This design was run with modified .lib files in place of the original ASAP7 PDK's. Gate delays, capacitances and power were changed (see the excerpt below), so these are not the results of the original ASAP7. The PDK's .lef, .gds and wire RC files are unchanged.

### config.mk
export PLATFORM = asap7
export DESIGN_NAME = memory_stage
export DESIGN_NICKNAME = d
export VERILOG_FILES = /design/src/rtl/memory_stage.sv
export SDC_FILE = /design/constraint.sdc
export NUM_CORES = 1
export LEC_CHECK = 0
export ABC_AREA = 1
export BC_NLDM_LIB_FILES = /design/modified/asap7sc7p5t_AO_RVT_FF_nldm_211120.lib /design/modified/asap7sc7p5t_INVBUF_RVT_FF_nldm_220122.lib /design/modified/asap7sc7p5t_OA_RVT_FF_nldm_211120.lib /design/modified/asap7sc7p5t_SIMPLE_RVT_FF_nldm_211120.lib /design/modified/asap7sc7p5t_SEQ_RVT_FF_nldm_220123.lib
export BUFFER_PORTS_ARGS = -buffer_cell BUFx2_ASAP7_75t_R
export CAP_MARGIN = 20
export CORE_MARGIN = 2
export CORE_UTILIZATION = 51
export CORNER = BC
export DETAILED_ROUTE_END_ITERATION = 16
export HOLD_SLACK_MARGIN = 3.0
export PLACE_DENSITY = 0.81
export SLEW_MARGIN = 20
export SYNTH_ARGS = -nofsm -noshare
export SYNTH_HDL_FRONTEND = slang
export SYNTH_SLANG_ARGS = --single-unit
### constraint.sdc
# times in ps, capacitances in fF
create_clock -name clk -period 175 [get_ports clk]
set_clock_uncertainty 20 [all_clocks]
set_input_delay 17.5 -clock clk [delete_from_list [all_inputs] [get_ports clk]]
set_output_delay 17.5 -clock clk [all_outputs]
set_load 1 [all_outputs]
### src/rtl/memory_stage.sv
// MEM pipeline stage: passthrough retire or load/store over a req/ack bus, stalling EXECUTE while busy.
// Optional bus timeout enabled by defining MEM_STAGE_TIMEOUT_EN (reports mem_err on the retire).
module memory_stage #(
  parameter int DATA_W      = 24,
  parameter int ADDR_W      = 16,
  parameter int RD_W        = 4,
  parameter int TIMEOUT_CYC = 64
) (
  input  logic              clk,
  input  logic              rst_n,
  input  logic              ex_valid,
  output logic              ex_ready,
  input  logic              mem_read,
  input  logic              mem_write,
  input  logic [DATA_W-1:0] alu_result,
  input  logic [DATA_W-1:0] ST_reg_out,
  input  logic [RD_W-1:0]   rd_in,
  input  logic              wb_en_in,
  output logic              bus_req,
  output logic              bus_we,
  output logic [ADDR_W-1:0] bus_addr,
  output logic [DATA_W-1:0] bus_wdata,
  input  logic              bus_ack,
  input  logic [DATA_W-1:0] bus_rdata,
  output logic              wb_valid,
  output logic [DATA_W-1:0] mem_result,
  output logic [RD_W-1:0]   rd_out,
  output logic              wb_en_out,
  output logic              mem_err
);

  typedef enum logic [0:0] {IDLE = 1'b0, BUS = 1'b1} state_t;

  state_t              state_q, state_d;
  logic                bus_req_q, bus_req_d;
  logic                bus_we_q, bus_we_d;
  logic [ADDR_W-1:0]   bus_addr_q, bus_addr_d;
  logic [DATA_W-1:0]   bus_wdata_q, bus_wdata_d;
  logic                wb_valid_q, wb_valid_d;
  logic [DATA_W-1:0]   mem_result_q, mem_result_d;
  logic [RD_W-1:0]     rd_out_q, rd_out_d;
  logic                wb_en_out_q, wb_en_out_d;
  logic                mem_err_q, mem_err_d;
  // Destination info of the in-flight memory op, applied when it retires
  logic [RD_W-1:0]     rd_pend_q, rd_pend_d;
  logic                wb_en_pend_q, wb_en_pend_d;
  logic                accept_s;

`ifdef MEM_STAGE_TIMEOUT_EN
  localparam int CNT_W = $clog2(TIMEOUT_CYC + 1);
  logic [CNT_W-1:0]    to_cnt_q, to_cnt_d;
`endif

  assign ex_ready = (state_q == IDLE);
  assign accept_s = ex_valid && ex_ready;

  // Next-state and next-output computation for the IDLE/BUS controller
  always_comb begin
    state_d      = state_q;
    bus_req_d    = bus_req_q;
    bus_we_d     = bus_we_q;
    bus_addr_d   = bus_addr_q;
    bus_wdata_d  = bus_wdata_q;
    wb_valid_d   = 1'b0;
    mem_result_d = mem_result_q;
    rd_out_d     = rd_out_q;
    wb_en_out_d  = 1'b0;
    mem_err_d    = 1'b0;
    rd_pend_d    = rd_pend_q;
    wb_en_pend_d = wb_en_pend_q;
`ifdef MEM_STAGE_TIMEOUT_EN
    to_cnt_d     = to_cnt_q;
`endif
    case (state_q)
      IDLE: begin
        if (accept_s) begin
          if (mem_read || mem_write) begin
            state_d      = BUS;
            bus_req_d    = 1'b1;
            bus_we_d     = mem_write;
            bus_addr_d   = alu_result[ADDR_W-1:0];
            bus_wdata_d  = ST_reg_out;
            rd_pend_d    = rd_in;
            wb_en_pend_d = wb_en_in;
`ifdef MEM_STAGE_TIMEOUT_EN
            to_cnt_d     = {CNT_W{1'b0}};
`endif
          end else begin
            wb_valid_d   = 1'b1;
            mem_result_d = alu_result;
            rd_out_d     = rd_in;
            wb_en_out_d  = wb_en_in;
          end
        end else begin
          state_d = IDLE;
        end
      end
      BUS: begin
        if (bus_ack) begin
          state_d    = IDLE;
          bus_req_d  = 1'b0;
          wb_valid_d = 1'b1;
          rd_out_d   = rd_pend_q;
          if (!bus_we_q) begin
            mem_result_d = bus_rdata;
            wb_en_out_d  = wb_en_pend_q;
          end else begin
            wb_en_out_d  = 1'b0;
          end
        end else begin
`ifdef MEM_STAGE_TIMEOUT_EN
          // Limit edge reached without ack: abandon the access and retire with an error
          if (to_cnt_q == CNT_W'(TIMEOUT_CYC - 1)) begin
            state_d      = IDLE;
            bus_req_d    = 1'b0;
            wb_valid_d   = 1'b1;
            rd_out_d     = rd_pend_q;
            mem_result_d = {DATA_W{1'b0}};
            mem_err_d    = 1'b1;
          end else begin
            to_cnt_d = to_cnt_q + CNT_W'(1);
          end
`else
          state_d = BUS;
`endif
        end
      end
      default: begin
        state_d   = IDLE;
        bus_req_d = 1'b0;
      end
    endcase
  end

  // State and output registers
  always_ff @(posedge clk or negedge rst_n) begin
    if (!rst_n) begin
      state_q      <= IDLE;
      bus_req_q    <= 1'b0;
      bus_we_q     <= 1'b0;
      bus_addr_q   <= {ADDR_W{1'b0}};
      bus_wdata_q  <= {DATA_W{1'b0}};
      wb_valid_q   <= 1'b0;
      mem_result_q <= {DATA_W{1'b0}};
      rd_out_q     <= {RD_W{1'b0}};
      wb_en_out_q  <= 1'b0;
      mem_err_q    <= 1'b0;
      rd_pend_q    <= {RD_W{1'b0}};
      wb_en_pend_q <= 1'b0;
    end else begin
      state_q      <= state_d;
      bus_req_q    <= bus_req_d;
      bus_we_q     <= bus_we_d;
      bus_addr_q   <= bus_addr_d;
      bus_wdata_q  <= bus_wdata_d;
      wb_valid_q   <= wb_valid_d;
      mem_result_q <= mem_result_d;
      rd_out_q     <= rd_out_d;
      wb_en_out_q  <= wb_en_out_d;
      mem_err_q    <= mem_err_d;
      rd_pend_q    <= rd_pend_d;
      wb_en_pend_q <= wb_en_pend_d;
    end
  end

`ifdef MEM_STAGE_TIMEOUT_EN
  // Bus wait counter
  always_ff @(posedge clk or negedge rst_n) begin
    if (!rst_n) begin
      to_cnt_q <= {CNT_W{1'b0}};
    end else begin
      to_cnt_q <= to_cnt_d;
    end
  end
`endif

  assign bus_req    = bus_req_q;
  assign bus_we     = bus_we_q;
  assign bus_addr   = bus_addr_q;
  assign bus_wdata  = bus_wdata_q;
  assign wb_valid   = wb_valid_q;
  assign mem_result = mem_result_q;
  assign rd_out     = rd_out_q;
  assign wb_en_out  = wb_en_out_q;
  assign mem_err    = mem_err_q;

endmodule

### asap7_excerpts/config.mk
# Some lines of asap7/config.mk
# The design's config.mk overrides what is set with ?=.
export DONT_USE_CELLS          = *x1p*_ASAP7* *xp*_ASAP7*
export DONT_USE_CELLS          += SDF* ICG*
export PLACE_DENSITY ?= 0.60
export MIN_ROUTING_LAYER       ?= M2
export MIN_CLK_ROUTING_LAYER   ?= M4
export MAX_ROUTING_LAYER       ?= M7
### asap7_excerpts/tech.lef
# Some lines of asap7/lef/asap7_tech_1x_201209.lef
LAYER M1
  TYPE ROUTING ;
  DIRECTION VERTICAL ;
  PITCH 0.036 ;
  WIDTH 0.018 ;
END M1
LAYER M2
  TYPE ROUTING ;
  DIRECTION HORIZONTAL ;
  WIDTH 0.018 ;
  PITCH 0.045 0.036 ;
END M2
LAYER M3
  TYPE ROUTING ;
  DIRECTION VERTICAL ;
  PITCH 0.036 ;
  WIDTH 0.018 ;
END M3
LAYER M4
  TYPE ROUTING ;
  DIRECTION HORIZONTAL ;
  PITCH 0.048 ;
  WIDTH 0.024 ;
END M4
LAYER M5
  TYPE ROUTING ;
  DIRECTION VERTICAL ;
  PITCH 0.048 ;
  WIDTH 0.024 ;
END M5
LAYER M6
  TYPE ROUTING ;
  DIRECTION HORIZONTAL ;
  PITCH 0.064 ;
  WIDTH 0.032 ;
END M6
LAYER M7
  TYPE ROUTING ;
  DIRECTION VERTICAL ;
  PITCH 0.064 ;
  WIDTH 0.032 ;
  TYPE ROUTING ;
  DIRECTION VERTICAL ;
END M7
# Some lines of asap7/lef/asap7sc7p5t_28_R_1x_220121a.lef
SITE asap7sc7p5t
  CLASS CORE ;
  SIZE 0.054 BY 0.270 ;
END asap7sc7p5t
### asap7_excerpts/setRC.tcl
# Some lines of asap7/setRC.tcl
# kohm/um and fF/um, for estimates until the routed wires are extracted.
set_layer_rc -layer M2 -resistance 4.62311E-02 -capacitance 1.84542E-01
set_layer_rc -layer M3 -resistance 3.63251E-02 -capacitance 1.53955E-01
set_layer_rc -layer M4 -resistance 2.03083E-02 -capacitance 1.89434E-01
set_layer_rc -layer M5 -resistance 1.93005E-02 -capacitance 1.71593E-01
set_layer_rc -layer M6 -resistance 1.18619E-02 -capacitance 1.76146E-01
set_layer_rc -layer M7 -resistance 1.25311E-02 -capacitance 1.47030E-01
set_wire_rc -signal -resistance 3.23151E-02 -capacitance 1.73323E-01
set_wire_rc -clock -resistance 5.13971E-02 -capacitance 1.44549E-01
### asap7_excerpts/modified/cells.lib
/* Modified .lib (not the original ASAP7 values) */
/* Excerpt of the modified library that the flow read. It holds, for a selection of cell families,
   the type with the most instances after synthesis (run 1). It also covers part of the worst setup
   path after layout (run 1). Delay tables are given for some arcs of that path, cut to the rows and
   columns near its slews and loads. Where several tables fit an arc's edges, the slowest sets its
   delay; tables that set no delay on this path are left out. The other tables are samples, cut to
   their first index points. All files have the units and conditions of the first. Other cells,
   attributes and tables are omitted. */
/* /design/modified/asap7sc7p5t_AO_RVT_FF_nldm_211120.lib (modified) */
library (asap7sc7p5t_AO_RVT_FF_nldm_211120) {
  delay_model : table_lookup;
  capacitive_load_unit (1,ff);
  leakage_power_unit : "1pW";
  time_unit : "1ps";
  voltage_unit : "1V";
  nom_voltage : 0.77;
  lu_table_template (delay_template_7x7_x1) {
    variable_1 : input_net_transition;
    variable_2 : total_output_net_capacitance;
  }
  power_lut_template (power_template_7x7_x1) {
    variable_1 : input_transition_time;
    variable_2 : total_output_net_capacitance;
  }
  cell (AOI21x1_ASAP7_75t_R) {
    area : 0.11664;
    leakage_power () {
      value : 92.9115;
    }
    pin (Y) {
      direction : output;
      function : "(!A1 * !B) + (!A2 * !B)";
      max_capacitance : 23.04;
      timing () {
        related_pin : "B";
        timing_sense : negative_unate;
        timing_type : combinational;
        when : "(A1 * !A2)";
        cell_rise (delay_template_7x7_x1) {
          index_1 ("5, 10");
          index_2 ("0.72, 1.44");
          values ( \
            "5.60494, 7.00801", \
            "6.693, 8.11232" \
          );
        }
      }
      internal_power () {
        related_pin : "B";
        when : "(!A1 * !A2)";
        rise_power (power_template_7x7_x1) {
          index_1 ("5, 10");
          index_2 ("0.36, 0.72, 1.44");
          values ( \
            "0.415744, 0.421865, 0.428227", \
            "0.408748, 0.412143, 0.418134" \
          );
        }
      }
    }
    pin (A1) {
      direction : input;
      capacitance : 1.28938;
      rise_capacitance : 1.27221;
      fall_capacitance : 1.28938;
    }
    pin (A2) {
      direction : input;
      capacitance : 1.13336;
      rise_capacitance : 1.13239;
      fall_capacitance : 1.13336;
    }
    pin (B) {
      direction : input;
      capacitance : 1.29128;
      rise_capacitance : 1.29128;
      fall_capacitance : 1.2887;
    }
  }
}
/* /design/modified/asap7sc7p5t_INVBUF_RVT_FF_nldm_220122.lib (modified) */
library (asap7sc7p5t_INVBUF_RVT_FF_nldm_211120) {
  lu_table_template (delay_template_7x7_x1) {
    variable_1 : input_net_transition;
    variable_2 : total_output_net_capacitance;
  }
  cell (BUFx2_ASAP7_75t_R) {
    area : 0.0729;
    pin (Y) {
      direction : output;
      function : "A";
      max_capacitance : 92.16;
      timing () {
        related_pin : "A";
        timing_sense : positive_unate;
        timing_type : combinational;
        cell_fall (delay_template_7x7_x1) {
          index_1 ("10, 20");
          index_2 ("1.44, 2.88");
          values ( \
            "13.229, 15.1757", \
            "15.9796, 17.9339" \
          );
        }
      }
    }
    pin (A) {
      direction : input;
      capacitance : 0.530879;
      rise_capacitance : 0.530879;
      fall_capacitance : 0.53057;
    }
  }
  cell (BUFx3_ASAP7_75t_R) {
    area : 0.08748;
    leakage_power () {
      value : 169.605;
    }
    pin (Y) {
      direction : output;
      function : "A";
      max_capacitance : 92.16;
      timing () {
        related_pin : "A";
        timing_sense : positive_unate;
        timing_type : combinational;
        cell_rise (delay_template_7x7_x1) {
          index_1 ("20, 40");
          index_2 ("11.52, 23.04, 46.08");
          values ( \
            "22.5795, 31.6324, 49.589", \
            "25.8869, 34.8997, 52.8658" \
          );
        }
      }
    }
    pin (A) {
      direction : input;
      capacitance : 0.638032;
      rise_capacitance : 0.637897;
      fall_capacitance : 0.638032;
    }
  }
  cell (INVx1_ASAP7_75t_R) {
    area : 0.04374;
    leakage_power () {
      value : 51.2074;
    }
    pin (Y) {
      direction : output;
      function : "!A";
      max_capacitance : 46.08;
      timing () {
        related_pin : "A";
        timing_sense : negative_unate;
        timing_type : combinational;
        cell_rise (delay_template_7x7_x1) {
          index_1 ("5, 10, 20");
          index_2 ("0.72, 1.44, 2.88");
          values ( \
            "2.83143, 3.90805, 6.01623", \
            "3.63719, 4.82483, 6.92351", \
            "4.77749, 6.35503, 8.84087" \
          );
        }
      }
    }
    pin (A) {
      direction : input;
      capacitance : 0.74525;
      rise_capacitance : 0.745209;
      fall_capacitance : 0.74525;
    }
  }
}
/* /design/modified/asap7sc7p5t_OA_RVT_FF_nldm_211120.lib (modified) */
library (asap7sc7p5t_OA_RVT_FF_nldm_211120) {
  lu_table_template (delay_template_7x7_x1) {
    variable_1 : input_net_transition;
    variable_2 : total_output_net_capacitance;
  }
  cell (OAI21x1_ASAP7_75t_R) {
    area : 0.11664;
    leakage_power () {
      value : 217.948;
    }
    pin (Y) {
      direction : output;
      function : "(!A1 * !A2) + (!B)";
      max_capacitance : 46.08;
      timing () {
        related_pin : "B";
        timing_sense : negative_unate;
        timing_type : combinational;
        when : "(!A1 * A2)";
        cell_rise (delay_template_7x7_x1) {
          index_1 ("5, 10, 20");
          index_2 ("5.76, 11.52");
          values ( \
            "8.91985, 14.9338", \
            "10.2495, 16.262", \
            "12.9694, 18.9954" \
          );
        }
      }
    }
    pin (A1) {
      direction : input;
      capacitance : 1.51184;
      rise_capacitance : 1.51184;
      fall_capacitance : 1.4944;
    }
    pin (A2) {
      direction : input;
      capacitance : 1.31628;
      rise_capacitance : 1.31468;
      fall_capacitance : 1.31628;
    }
    pin (B) {
      direction : input;
      capacitance : 1.68225;
      rise_capacitance : 1.68149;
      fall_capacitance : 1.68225;
    }
  }
}
/* /design/modified/asap7sc7p5t_SIMPLE_RVT_FF_nldm_211120.lib (modified) */
library (asap7sc7p5t_SIMPLE_RVT_FF_nldm_250407) {
  lu_table_template (delay_template_7x7) {
    variable_1 : input_net_transition;
    variable_2 : total_output_net_capacitance;
  }
  power_lut_template (power_template_7x7) {
    variable_1 : input_transition_time;
    variable_2 : total_output_net_capacitance;
  }
  cell (AND2x2_ASAP7_75t_R) {
    area : 0.08748;
    cell_leakage_power : 232.129;
    leakage_power () {
      value : 232.129;
    }
    pin (Y) {
      direction : output;
      function : "(A * B)";
      max_capacitance : 92.16;
    }
    pin (A) {
      direction : input;
      capacitance : 0.706909;
      rise_capacitance : 0.706909;
      fall_capacitance : 0.692795;
    }
    pin (B) {
      direction : input;
      capacitance : 0.721264;
      rise_capacitance : 0.720174;
      fall_capacitance : 0.721264;
    }
  }
  cell (AND2x4_ASAP7_75t_R) {
    area : 0.1458;
    pin (Y) {
      direction : output;
      function : "(A * B)";
      max_capacitance : 184.32;
      timing () {
        related_pin : "A";
        timing_sense : positive_unate;
        timing_type : combinational;
        cell_fall (delay_template_7x7) {
          index_1 ("20, 40");
          index_2 ("5.76, 11.52");
          values ( \
            "15.9126, 18.7415", \
            "19.7706, 22.6584" \
          );
        }
      }
    }
    pin (A) {
      direction : input;
      capacitance : 1.41036;
      rise_capacitance : 1.41036;
      fall_capacitance : 1.3821;
    }
    pin (B) {
      direction : input;
      capacitance : 1.35912;
      rise_capacitance : 1.35671;
      fall_capacitance : 1.35912;
    }
  }
  cell (NAND3x2_ASAP7_75t_R) {
    area : 0.2916;
    cell_leakage_power : 299.105;
    leakage_power () {
      value : 299.105;
    }
    pin (Y) {
      direction : output;
      function : "(!A) + (!B) + (!C)";
      max_capacitance : 92.16;
      timing () {
        related_pin : "A";
        timing_sense : negative_unate;
        timing_type : combinational;
        cell_rise (delay_template_7x7) {
          index_1 ("5, 10, 20");
          index_2 ("1.44, 2.88, 5.76");
          values ( \
            "6.50496, 8.42755, 12.0476", \
            "7.90668, 9.79554, 13.4324", \
            "10.1125, 12.485, 16.3336" \
          );
        }
      }
    }
    pin (A) {
      direction : input;
      capacitance : 3.35368;
      rise_capacitance : 3.34191;
      fall_capacitance : 3.35368;
    }
    pin (B) {
      direction : input;
      capacitance : 3.27229;
      rise_capacitance : 3.27229;
      fall_capacitance : 3.16816;
    }
    pin (C) {
      direction : input;
      capacitance : 3.03607;
      rise_capacitance : 3.03607;
      fall_capacitance : 2.92323;
    }
  }
  cell (NOR2x1_ASAP7_75t_R) {
    area : 0.08748;
    cell_leakage_power : 76.6077;
    leakage_power () {
      value : 76.6077;
    }
    pin (Y) {
      direction : output;
      function : "(!A * !B)";
      max_capacitance : 46.08;
      timing () {
        related_pin : "B";
        timing_sense : negative_unate;
        timing_type : combinational;
        cell_fall (delay_template_7x7) {
          index_1 ("10, 20, 40");
          index_2 ("0.72, 1.44");
          values ( \
            "5.53312, 7.07641", \
            "6.87203, 8.91267", \
            "8.67064, 11.3232" \
          );
        }
      }
      internal_power () {
        related_pin : "B";
        rise_power (power_template_7x7) {
          index_1 ("5, 10");
          index_2 ("0.72, 1.44");
          values ( \
            "0.617744, 0.63202", \
            "0.601871, 0.61371" \
          );
        }
      }
    }
    pin (A) {
      direction : input;
      capacitance : 1.31822;
      rise_capacitance : 1.27383;
      fall_capacitance : 1.31822;
    }
    pin (B) {
      direction : input;
      capacitance : 1.33607;
      rise_capacitance : 1.33607;
      fall_capacitance : 1.3337;
    }
  }
  cell (TIEHIx1_ASAP7_75t_R) {
    area : 0.04374;
    cell_leakage_power : 1.36646;
    leakage_power () {
      value : 1.36646;
    }
    pin (H) {
      direction : output;
      function : "1";
    }
  }
}
/* /design/modified/asap7sc7p5t_SEQ_RVT_FF_nldm_220123.lib (modified) */
library (asap7sc7p5t_SEQ_RVT_FF_nldm_220123) {
  lu_table_template (delay_template_7x7) {
    variable_1 : input_net_transition;
    variable_2 : total_output_net_capacitance;
  }
  power_lut_template (passive_power_template_7x1) {
    variable_1 : input_transition_time;
  }
  cell (DFFASRHQNx1_ASAP7_75t_R) {
    area : 0.37908;
    leakage_power () {
      value : 463.331;
    }
    pin (QN) {
      direction : output;
      function : "IQN";
      max_capacitance : 46.08;
      timing () {
        related_pin : "CLK";
        timing_sense : non_unate;
        timing_type : rising_edge;
        cell_fall (delay_template_7x7) {
          index_1 ("10, 20");
          index_2 ("2.88, 5.76, 11.52");
          values ( \
            "30.9085, 37.0719, 47.0145", \
            "32.7034, 38.8672, 48.808" \
          );
        }
      }
    }
    pin (CLK) {
      direction : input;
      capacitance : 0.659129;
      rise_capacitance : 0.659129;
      fall_capacitance : 0.658875;
      internal_power () {
        when : "(!D * !RESETN * !SETN * !QN)";
        rise_power (passive_power_template_7x1) {
          index_1 ("5, 10, 20");
          values ( \
            "0.344535, 0.33955, 0.334721" \
          );
        }
      }
    }
    pin (D) {
      direction : input;
      capacitance : 0.816692;
      rise_capacitance : 0.816692;
      fall_capacitance : 0.812869;
    }
    pin (RESETN) {
      direction : input;
      capacitance : 1.05181;
      rise_capacitance : 1.05181;
      fall_capacitance : 1.0484;
    }
    pin (SETN) {
      direction : input;
      capacitance : 1.52544;
      rise_capacitance : 1.52236;
      fall_capacitance : 1.52544;
    }
    ff (IQN,IQNN) {
      clear : "!SETN";
      clocked_on : "CLK";
      next_state : "!D";
      preset : "!RESETN";
    }
  }
}
(results with the modified .lib)
Use of the excerpt's cells after synthesis (run 1) --
Cells by type:
- NOR2x1 | count 131, area of all instances 11.460 sq um
- AOI21x1 | count 94, area of all instances 10.964 sq um
- DFFASRHQNx1 | count 78, area of all instances 29.568 sq um
- INVx1 | count 75, area of all instances 3.280 sq um
- BUFx3 | count 10, area of all instances 0.875 sq um
- BUFx2 | count 6, area of all instances 0.437 sq um
- AND2x2 | count 4, area of all instances 0.350 sq um
- OAI21x1 | count 3, area of all instances 0.350 sq um
- AND2x4 | count 2, area of all instances 0.292 sq um
- NAND3x2 | count 1, area of all instances 0.292 sq um
- TIEHIx1 | count 1, area of all instances 0.044 sq um
- types not in the excerpt (8) | count 17, area of all instances 1.866 sq um
- total | count 422, area of all instances 59.778 sq um

Worst setup path after layout (run 1), arc by arc --
With extracted wires. A load is pins plus wire; the timer also models wire resistance, so a delay can differ from the table's value at that load.
Launch: kind reg-to-reg, launch clock arrival 41.2 ps
Arcs:
- DFFASRHQNx1 | pins CLK to QN, transitions rise to fall, wire delay to the input 0.0 ps, slew at the input 19.3 ps, output load 7.23 fF, cell delay 40.8 ps
- AND2x4 | pins A to Y, transitions fall to fall, wire delay to the input 0.7 ps, slew at the input 32.1 ps, output load 5.85 fF, cell delay 18.1 ps
- OAI21x1 | pins B to Y, transitions fall to rise, wire delay to the input 0.4 ps, slew at the input 8.8 ps, output load 7.45 fF, cell delay 11.3 ps
- BUFx3 | pins A to Y, transitions rise to rise, wire delay to the input 1.0 ps, slew at the input 38.9 ps, output load 16.23 fF, cell delay 27.5 ps
- NOR2x1 | pins B to Y, transitions rise to fall, wire delay to the input 3.0 ps, slew at the input 35.3 ps, output load 1.12 fF, cell delay 9.6 ps
- BUFx2 | pins A to Y, transitions fall to fall, wire delay to the input 0.1 ps, slew at the input 10.9 ps, output load 2.33 fF, cell delay 14.4 ps
- AOI21x1 | pins B to Y, transitions fall to rise, wire delay to the input 0.7 ps, slew at the input 8.8 ps, output load 1.23 fF, cell delay 7.4 ps
- BUFx2 | pins A to Y, transitions rise to rise, wire delay to the input 0.2 ps, slew at the input 11.9 ps, output load 1.39 fF, cell delay 13.0 ps
End of the path: arrival time 189.5 ps, required time 190.1 ps, slack 0.5 ps

(results with the modified .lib)
==> flow_metrics.tcl, run 1 <==
set metrics [dict create \
    ys_ff_latch 78 \
    initial_core_util_pct 52.8 \
    cts_buffers 9 \
    path_class "reg2reg" \
    first_iter_violations 153 \
    synthFlopType "DFFASRHQNx1" \
    areaGrowthSynthToFinish_pct 68.8 \
    timing.slew.headroom_pct 77.0 \
    ant_nets 0 \
    hold_violations 0 \
    critPathMaxFanout 11 \
    status "completed" \
    synth_cell_types 19 \
    critPathMaxStageDelay_ps 41 \
    placed_cell_area_um2 76.1 \
    p_leak_nw 79.9 \
    layout_common_cells "BUFx2, NOR2x1, AOI21x1" \
    final_area_um2 101 \
    antenna_cells 0 \
    dpl.cell_count 725 \
    hpwlAfterDp_um 1160 \
    first_pass_iters 4 \
    vias 6332 \
    cp_top_family "buffers and inverters" \
    tightest_slew_ps 73.6 \
    layout-drive-gt1-share_pct 52.3 \
    ir_worst_vdd_mv 16.4 \
    crit_top_cell "BUFx2" \
    powerDensity_mw_per_mm2 28000 \
    ioPinCount 157 \
    slowest_stage "DFFASRHQNx1" \
    worstPathRequired_ps 190 \
    path_cells "AND2x4 > OAI21x1 > BUFx3 > NOR2x1 > BUFx2 > AOI21x1 > BUFx2" \
    htree_levels 3 \
    drv_slew 0 \
    worst-path-buf-inv 3 \
    tritoncts "done" \
    final_common_cell "BUFx2" \
    wl_per_cell_um 2.15 \
    arrival_ps 190 \
    viasPerCell 5.99 \
    grt.overflow.total 0 \
    critPathLaunchType "flop" \
    holdWs_ps 5.11 \
    portBuffers 155 \
    yosysSeqAreaShare_pct 49.5 \
    max-cap-violations 0 \
    fmax_mhz 5730 \
    layoutNonFillerInstCount 1057 \
    die_area_um2 220 \
    period_needed_ps 174 \
    n_fill_cell 358 \
    core_area_um2 113 \
    first_global_vias 5225 \
    cts_num_sinks 78 \
    syn_avg_cell_area_um2 0.142 \
    worstSetupEndpointType "flop" \
    cts_buffer_depth 2 \
    fin_nets 1057 \
    route.detailed.drc 0 \
    std_cell_rows 39 \
    gp_congestion 0.561 \
    synth-async-reset-ratio_pct 100 \
    cts-root-buf "BUFx4" \
    cts.clk_slew.worst_paths_ps 20 \
    grt_util_all_layers_pct 9.48 \
    post-cts-setup-buffer-count 0 \
    grt_max_degree 28 \
    yosysWarnings 1 \
    grt_pass1_wl_um 2740 \
    synth_area_um2 59.8 \
    wl_um 2270 \
    setup_tns_ps 0 \
    min_path_type "in2reg" \
    clock_latency_ps 42 \
    setup_viol 0 \
    synthCells 422 \
    timing.final.crit_share_pct 99.7 \
    die_w_um 14.8 \
    fp.dieH_um 14.8 \
]
[state kept, by name (all words and copies together), names as in the netlist]
signal / flops
bus_addr: 16
bus_req: 1
bus_wdata: 24
bus_we: 1
mem_result: 24
rd_out: 4
rd_pend_q: 4
state_q: 1
wb_en_out: 1
wb_en_pend_q: 1
wb_valid: 1
[where the power goes]
part / switching, mW / internal [mW] / total (mW)
sequential: 0.180 / 0.921 / 1.10
combinational: 0.568 / 0.637 / 1.20
clock: 0.294 / 0.227 / 0.521
total: 1.04 / 1.78 / 2.83
[cell type report]
| class | instances | area, µm² | share of cell area (%) |
|---|---|---|---|
| Inverter | 76 | 3.35 | 3.32 |
| Timing Repair Buffer | 487 | 36.0 | 35.7 |
| Multi-Input combinational cell | 243 | 24.5 | 24.3 |
| Sequential cell | 78 | 29.6 | 29.3 |
| Tie cell | 79 | 3.46 | 3.43 |
| Clock inverter | 4 | 0.321 | 0.318 |
| Clock buffer | 12 | 1.39 | 1.37 |
| Tap cell | 78 | 2.27 | 2.25 |
[path summary, 6_finish.rpt]
kind | startpoint | to | slack (ps) | cells after the start
setup / recovery | state_q$_DFF_PN0_ | bus_wdata[8]$_DFFE_PN0P_ | 0.5 | 7
max in group asynchronous | rst_n | bus_wdata[12]$_DFFE_PN0P_ | 73 | 7
setup reg to reg | state_q$_DFF_PN0_ | bus_wdata[8]$_DFFE_PN0P_ | 0.5 | 7
hold / removal | ex_valid | wb_en_out$_DFF_PN0_ | 5 | 6
min in group asynchronous | rst_n | bus_addr[4]$_DFFE_PN0P_ | 10 | 6
hold reg to reg | mem_result[17]$_DFFE_PN0P_ | mem_result[17]$_DFFE_PN0P_ | 6 | 1
[layer usage]
layer	routed length [µm]	GRT usage [%]
M2	639	18.7
M3	1200	19.9
M4	328	4.56
M5	100	3.11
M6	0	0
M7	0	0
[synthesized netlist by cell type (2+ instances only)]
| cell type | number | area (µm²) |
|---|---|---|
| BUFx6f | 4 | 0.583 |
| AOI21x1 | 94 | 11.0 |
| BUFx4f | 3 | 0.350 |
| NOR2x1 | 131 | 11.5 |
| AND2x2 | 4 | 0.350 |
| AO21x1 | 5 | 0.437 |
| BUFx3 | 10 | 0.875 |
| DFFASRHQNx1 | 78 | 29.6 |
| INVx1 | 75 | 3.28 |
| AND2x4 | 2 | 0.292 |
| OAI21x1 | 3 | 0.350 |
| BUFx2 | 6 | 0.437 |
[kinds of logic after synthesis]
group / share of synthesized area [%]
compound gates: 19.9
buf+inv: 9.37
other cells: 0.146
simple gates: 21.1
flops: 49.5
[worst min-delay path, stage by stage]
cell,delay [ps]
BUFx2,10
BUFx2,12
AND2x4,11
NAND2x2,9
OAI22x1,6
BUFx2,11
[metrics by stage]
step / setup slack [ps] / util, % / power [mW]
6_report: 0.535 / 89.2 / 2.83
5_1_grt: -3.39 / 89.2 / 2.90
3_5_place_dp: 28.4 / 67.3 / 2.00
4_1_cts: 0.804 / 78.6 / 2.63
2_1_floorplan: 33.3 / - / 1.66
3_3_place_gp: 31.5 / 67.3 / 1.99
[what timing repair did]
action	4_1_cts	5_1_grt
hold endpoints to repair	156	43
hold buffers	152	164
gates resized for setup	0	1
setup endpoints to repair	0	1
(Power assumes the default switching activity.)
==> run 2: changes to the inputs <==
Settings changed: CORE_UTILIZATION 51 to 40, PLACE_DENSITY 0.81 to 0.66.
(results with the modified .lib)
==> run 2 against run 1 <==
Compared with the run above: cell area is 1.1% higher; core utilization is 19 points lower; wire length is 19% lower; register-to-register slack better by 5 ps; combinational power hardly changed; clock power is 2% lower; maximum frequency is 2.8% higher; sequential power hardly changed; global-route usage is 1.8 points lower; critical path depth is 1 higher; via count is 8.5% lower; worst setup slack better by 4.7 ps; largest power group unchanged.
==> flow_metrics.tcl, run 2 (synthesis results as in run 1) <==
set metrics [dict create \
    std_cell_rows 44 \
    layout-drive-gt1-share_pct 52.5 \
    path_cells "BUFx3 > INVx3 > BUFx3 > NOR2x1 > NOR2x1 > BUFx2 > AOI21x1 > AOI21x1" \
    rr_startpoint "state_q$_DFF_PN0_" \
    cts_buffer_depth 2 \
    die_w_um 16.2 \
    path_class "reg2reg" \
    min_path_type "in2async" \
    layout_common_cells "BUFx2, NOR2x1, AOI21x1" \
    p_leak_nw 81.6 \
    powerDensity_mw_per_mm2 27200 \
    arrival_ps 182 \
    rsz0062_at_grt "false" \
    grt_pass1_wl_um 2590 \
    hold_violations 0 \
    first_pass_iters 4 \
    ir_worst_vdd_mv 8.30 \
    fmax_mhz 5890 \
    gp_congestion 0.553 \
    cts_num_sinks 78 \
    first_global_vias 5115 \
    hpwlAfterDp_um 1160 \
    die_area_um2 263 \
    timing.slew.headroom_pct 82.4 \
    setup_viol 0 \
    critPathMaxStageDelay_ps 30 \
    core_area_um2 144 \
    tightest_slew_ps 56.3 \
    crit_start "state_q$_DFF_PN0_" \
    areaGrowthSynthToFinish_pct 70.6 \
    cts-root-buf "BUFx4" \
    drv_slew 0 \
    viasPerCell 5.45 \
    clock_latency_ps 42 \
    critPathMaxFanout 14 \
    initial_core_util_pct 41.4 \
    ioPinCount 157 \
    first_iter_violations 141 \
    worstSetupEndpointType "flop" \
    grt.overflow.total 0 \
    antenna_cells 0 \
    grt_max_degree 59 \
    status "completed" \
    portBuffers 155 \
    cts.clk_slew.worst_paths_ps 18 \
    fp.dieH_um 16.2 \
    tritoncts "done" \
    worstPathRequired_ps 187 \
    worst-path-buf-inv 4 \
    wl_per_cell_um 1.73 \
    cp_top_family "buffers and inverters" \
    setup_tns_ps 0 \
    period_needed_ps 170 \
    htree_levels 3 \
    max-cap-violations 0 \
    grt_util_all_layers_pct 7.65 \
    critPathLaunchType "flop" \
    ant_nets 0 \
    slowest_stage "DFFASRHQNx1" \
    vias 5796 \
    cts_buffers 9 \
    fin_nets 1055 \
    holdWs_ps 4.33 \
    wl_um 1840 \
    final_common_cell "BUFx2" \
    timing.final.crit_share_pct 97.0 \
    route.detailed.drc 0 \
]
-- run 2: timing repair --
action,CTS,global route
hold buffers,150,164
setup buffers,0,1
endpoints found under the hold margin,137,43
resized for setup,0,4
endpoints found under the setup margin,0,25
-- run 2: worst register-to-register path: cells and delay by family (launching register included) --
| family | cells | stage delay, ps |
|---|---|---|
| AND/OR/NAND/NOR | 2 | 25 |
| buffers and inverters | 4 | 73 |
| AO/OA/AOI/OAI | 2 | 13 |
| flip-flops | 1 | 30 |
-- run 2: metal layers --
metal	part of all wire (%)	wire length (µm)	track usage [%]
M7	0	0	0
M6	0	0	0
M5	5.3	98	3.18
M4	13	232	4.50
M3	49	903	15.1
M2	33	606	14.8
-- run 2: area by class of cell --
class	instances	area, µm²
Timing Repair Buffer	485	36.6
Fill cell	713	42.4
Tie cell	79	3.46
Sequential cell	78	29.6
Inverter	76	3.35
Clock inverter	1	0.0875
Multi-Input combinational cell	243	24.7
Tap cell	88	2.57
Clock buffer	14	1.62
-- run 2: final timing paths --
| check | end | cells past startpoint | slack [ps] |
|---|---|---|---|
| worst max-delay path | mem_result[4]$_DFFE_PN0P_ | 8 | 5 |
| worst min-delay path | bus_addr[0]$_DFFE_PN0P_ | 5 | 4 |
| worst max register to register | mem_result[4]$_DFFE_PN0P_ | 8 | 5 |
| worst min register to register | mem_result[14]$_DFFE_PN0P_ | 1 | 6 |
| max in group asynchronous | bus_wdata[19]$_DFFE_PN0P_ | 5 | 109 |
| min in group clk | wb_en_out$_DFF_PN0_ | 6 | 5 |
-- run 2: where the power goes --
| group | switching, mW | internal [mW] | total, mW |
|---|---|---|---|
| clock | 0.264 | 0.244 | 0.508 |
| sequential | 0.163 | 0.922 | 1.09 |
| combinational | 0.537 | 0.640 | 1.18 |
-- run 2: stage by stage --
stage / utilization, % / instance area, µm² / instances / power (mW) / worst slack [ps]
after global routing: 70.6 / 102 / 1064 / 2.87 / 1.75
final: 70.6 / 102 / 1064 / 2.77 / 5.24
after CTS: 61.7 / 89.1 / 897 / 2.63 / 1.22
after detailed placement: 52.9 / 76.4 / 732 / 2.01 / 23.1
after global placement: 52.9 / 76.4 / 732 / 2.00 / 25.8
after floorplan: - / 63.1 / 499 / 1.66 / 33.3
==> run 3: changes to the inputs <==
Settings changed: CORE_UTILIZATION 40 to 30, PLACE_DENSITY 0.66 to default.
(results with the modified .lib)
==> run 3 against run 2 <==
Compared with the run above: maximum frequency shrank 0.85%; register-to-register slack is essentially flat; clock-buffer cell count shrank 5; core utilization shrank 17 points; cell area grew 1.4%; non-clock buffer count grew 18; critical path depth shrank 1; hold slack lost 0.14 ps.
==> flow_metrics.tcl, run 3 (synthesis results as in run 1) <==
set metrics [dict create \
    place_ws_ps 23.9 \
    layout_common_cells "BUFx2, NOR2x1, AOI21x1" \
    ioPinCount 157 \
    wl_per_cell_um 1.70 \
    first_global_vias 5096 \
    grt_util_all_layers_pct 6.27 \
    powerDensity_mw_per_mm2 27000 \
    finalPower_mw 2.79 \
    fp.dieH_um 18.1 \
    cts_num_sinks 78 \
    min_path_type "in2reg" \
    p_leak_nw 82.3 \
    cts-root-buf "BUFx4" \
    initial_core_util_pct 30.9 \
    worstPathRequired_ps 189 \
    wl_um 1870 \
    portBuffers 155 \
    layout-drive-gt1-share_pct 53.1 \
    n_fill_cell 999 \
    p_sw_share_pct 36.8 \
    grt_pass1_wl_um 2600 \
    fmax_mhz 5840 \
    vias 5832 \
    critPathLaunchType "flop" \
    final_common_cell "BUFx2" \
    timing.final.crit_share_pct 97.8 \
    setup_slack_ps 3.79 \
    hold_violations 0 \
    worstSetupEndpointType "flop" \
    p_sw_mw 1.03 \
    viasPerCell 5.32 \
    die_area_um2 328 \
    cts_buffers 9 \
    grt_max_degree 36 \
    period_needed_ps 171 \
    first_iter_violations 66 \
    drv_slew 0 \
    combPwrFrac_pct 42.8 \
    status "completed" \
    clock_latency_ps 43 \
    std_cell_rows 51 \
    areaGrowthSynthToFinish_pct 73.0 \
    hpwlAfterDp_um 1250 \
    gp_congestion 0.535 \
    core_area_um2 193 \
    first_pass_iters 3 \
    clkPwrFrac_pct 18.3 \
    route.detailed.drc 0 \
    grt.overflow.total 0 \
    critPathMaxFanout 35 \
    antenna_cells 0 \
    layoutNonFillerInstCount 1097 \
    ant_nets 0 \
    htree_levels 3 \
    dpl.cell_count 750 \
    arrival_ps 185 \
    max-cap-violations 0 \
    tightest_slew_ps 64.3 \
    p_int_mw 1.76 \
    p_seq_share_pct 38.9 \
    die_w_um 18.1 \
    cts_buffer_depth 2 \
    ir_worst_vdd_mv 6.67 \
    rsz0062_at_grt "true" \
    tritoncts "done" \
    timing.slew.headroom_pct 79.9 \
    cts.clk_slew.worst_paths_ps 21 \
    setup_viol 0 \
    path_class "reg2reg" \
    fin_nets 1073 \
]
[run 3: critical path: stages, from the launching register on]
cell         delay [ps]
DFFASRHQNx1          39
AND2x4               16
OAI21x1               6
BUFx12               22
NOR2x1                9
BUFx2                13
AOI21x1               6
BUFx2                13
[run 3: power groups by stage]
| stage | logic (mW) | registers, mW | clock network (mW) |
|---|---|---|---|
| 2_1_floorplan | 0.575 | 1.08 | 0 |
| 3_3_place_gp | 0.902 | 1.10 | 0 |
| 3_5_place_dp | 0.910 | 1.11 | 0 |
| 4_1_cts | 1.05 | 1.09 | 0.521 |
| 5_1_grt | 1.26 | 1.10 | 0.542 |
| 6_report | 1.19 | 1.09 | 0.510 |
[run 3: routing by layer]
metal / routed length (µm) / GRT usage [%] / vias to the layer above
M1: - / - / 2330
M2: 625 / 12.1 / 3096
M3: 949 / 12.6 / 316
M4: 185 / 3.20 / 90
M5: 108 / 2.82 / 0
M6: 0 / 0 / 0
M7: 0 / 0 / -
[run 3: what timing repair did]
item | in CTS | in global routing
hold buffers | 155 | 175
pin swaps | 0 | 1
resized for setup | 1 | 8
setup endpoints to repair | 1 | 31
setup buffers | 0 | 1
hold endpoints to repair | 155 | 116
cloned | 0 | 0
[run 3: path summary, 6_finish.rpt]
| path | startpoint | to | slack, ps | cells past startpoint |
|---|---|---|---|---|
| worst max register to register | state_q$_DFF_PN0_ | bus_wdata[3]$_DFFE_PN0P_ | 4 | 7 |
| worst min register to register | mem_result[2]$_DFFE_PN0P_ | mem_result[2]$_DFFE_PN0P_ | 6 | 1 |
| max in group asynchronous | rst_n | rd_pend_q[3]$_DFFE_PN0P_ | 96 | 7 |
| worst max-delay path | state_q$_DFF_PN0_ | bus_wdata[3]$_DFFE_PN0P_ | 4 | 7 |
| worst min-delay path | ST_reg_out[1] | bus_wdata[1]$_DFFE_PN0P_ | 4 | 7 |
| min in group asynchronous | rst_n | mem_result[4]$_DFFE_PN0P_ | 12 | 6 |
[run 3: metrics by stage]
stage / hold slack (ps) / utilization [%] / area, µm² / setup TNS (ps)
floorplan: -13.3 / - / 63.1 / 0
global placement: 5.43 / 39.9 / 77.1 / 0
detailed placement: 5.63 / 39.9 / 77.1 / 0
CTS: -34.3 / 46.6 / 90.1 / 0
global route: 2.49 / 53.5 / 103 / -5.43
finish: 4.19 / 53.5 / 103 / 0
[run 3: final cells by class]
type / count / area [µm²] / share of cell area [%]
tie cells: 79 / 3.46 / 3.34
well taps: 102 / 2.97 / 2.88
clock buffers: 9 / 0.919 / 0.888
repair buffers: 503 / 37.9 / 36.7
flip-flops and latches: 78 / 29.6 / 28.6
inverters: 76 / 3.35 / 3.24
multi-input cells: 243 / 24.5 / 23.7
clock inverters: 7 / 0.700 / 0.677
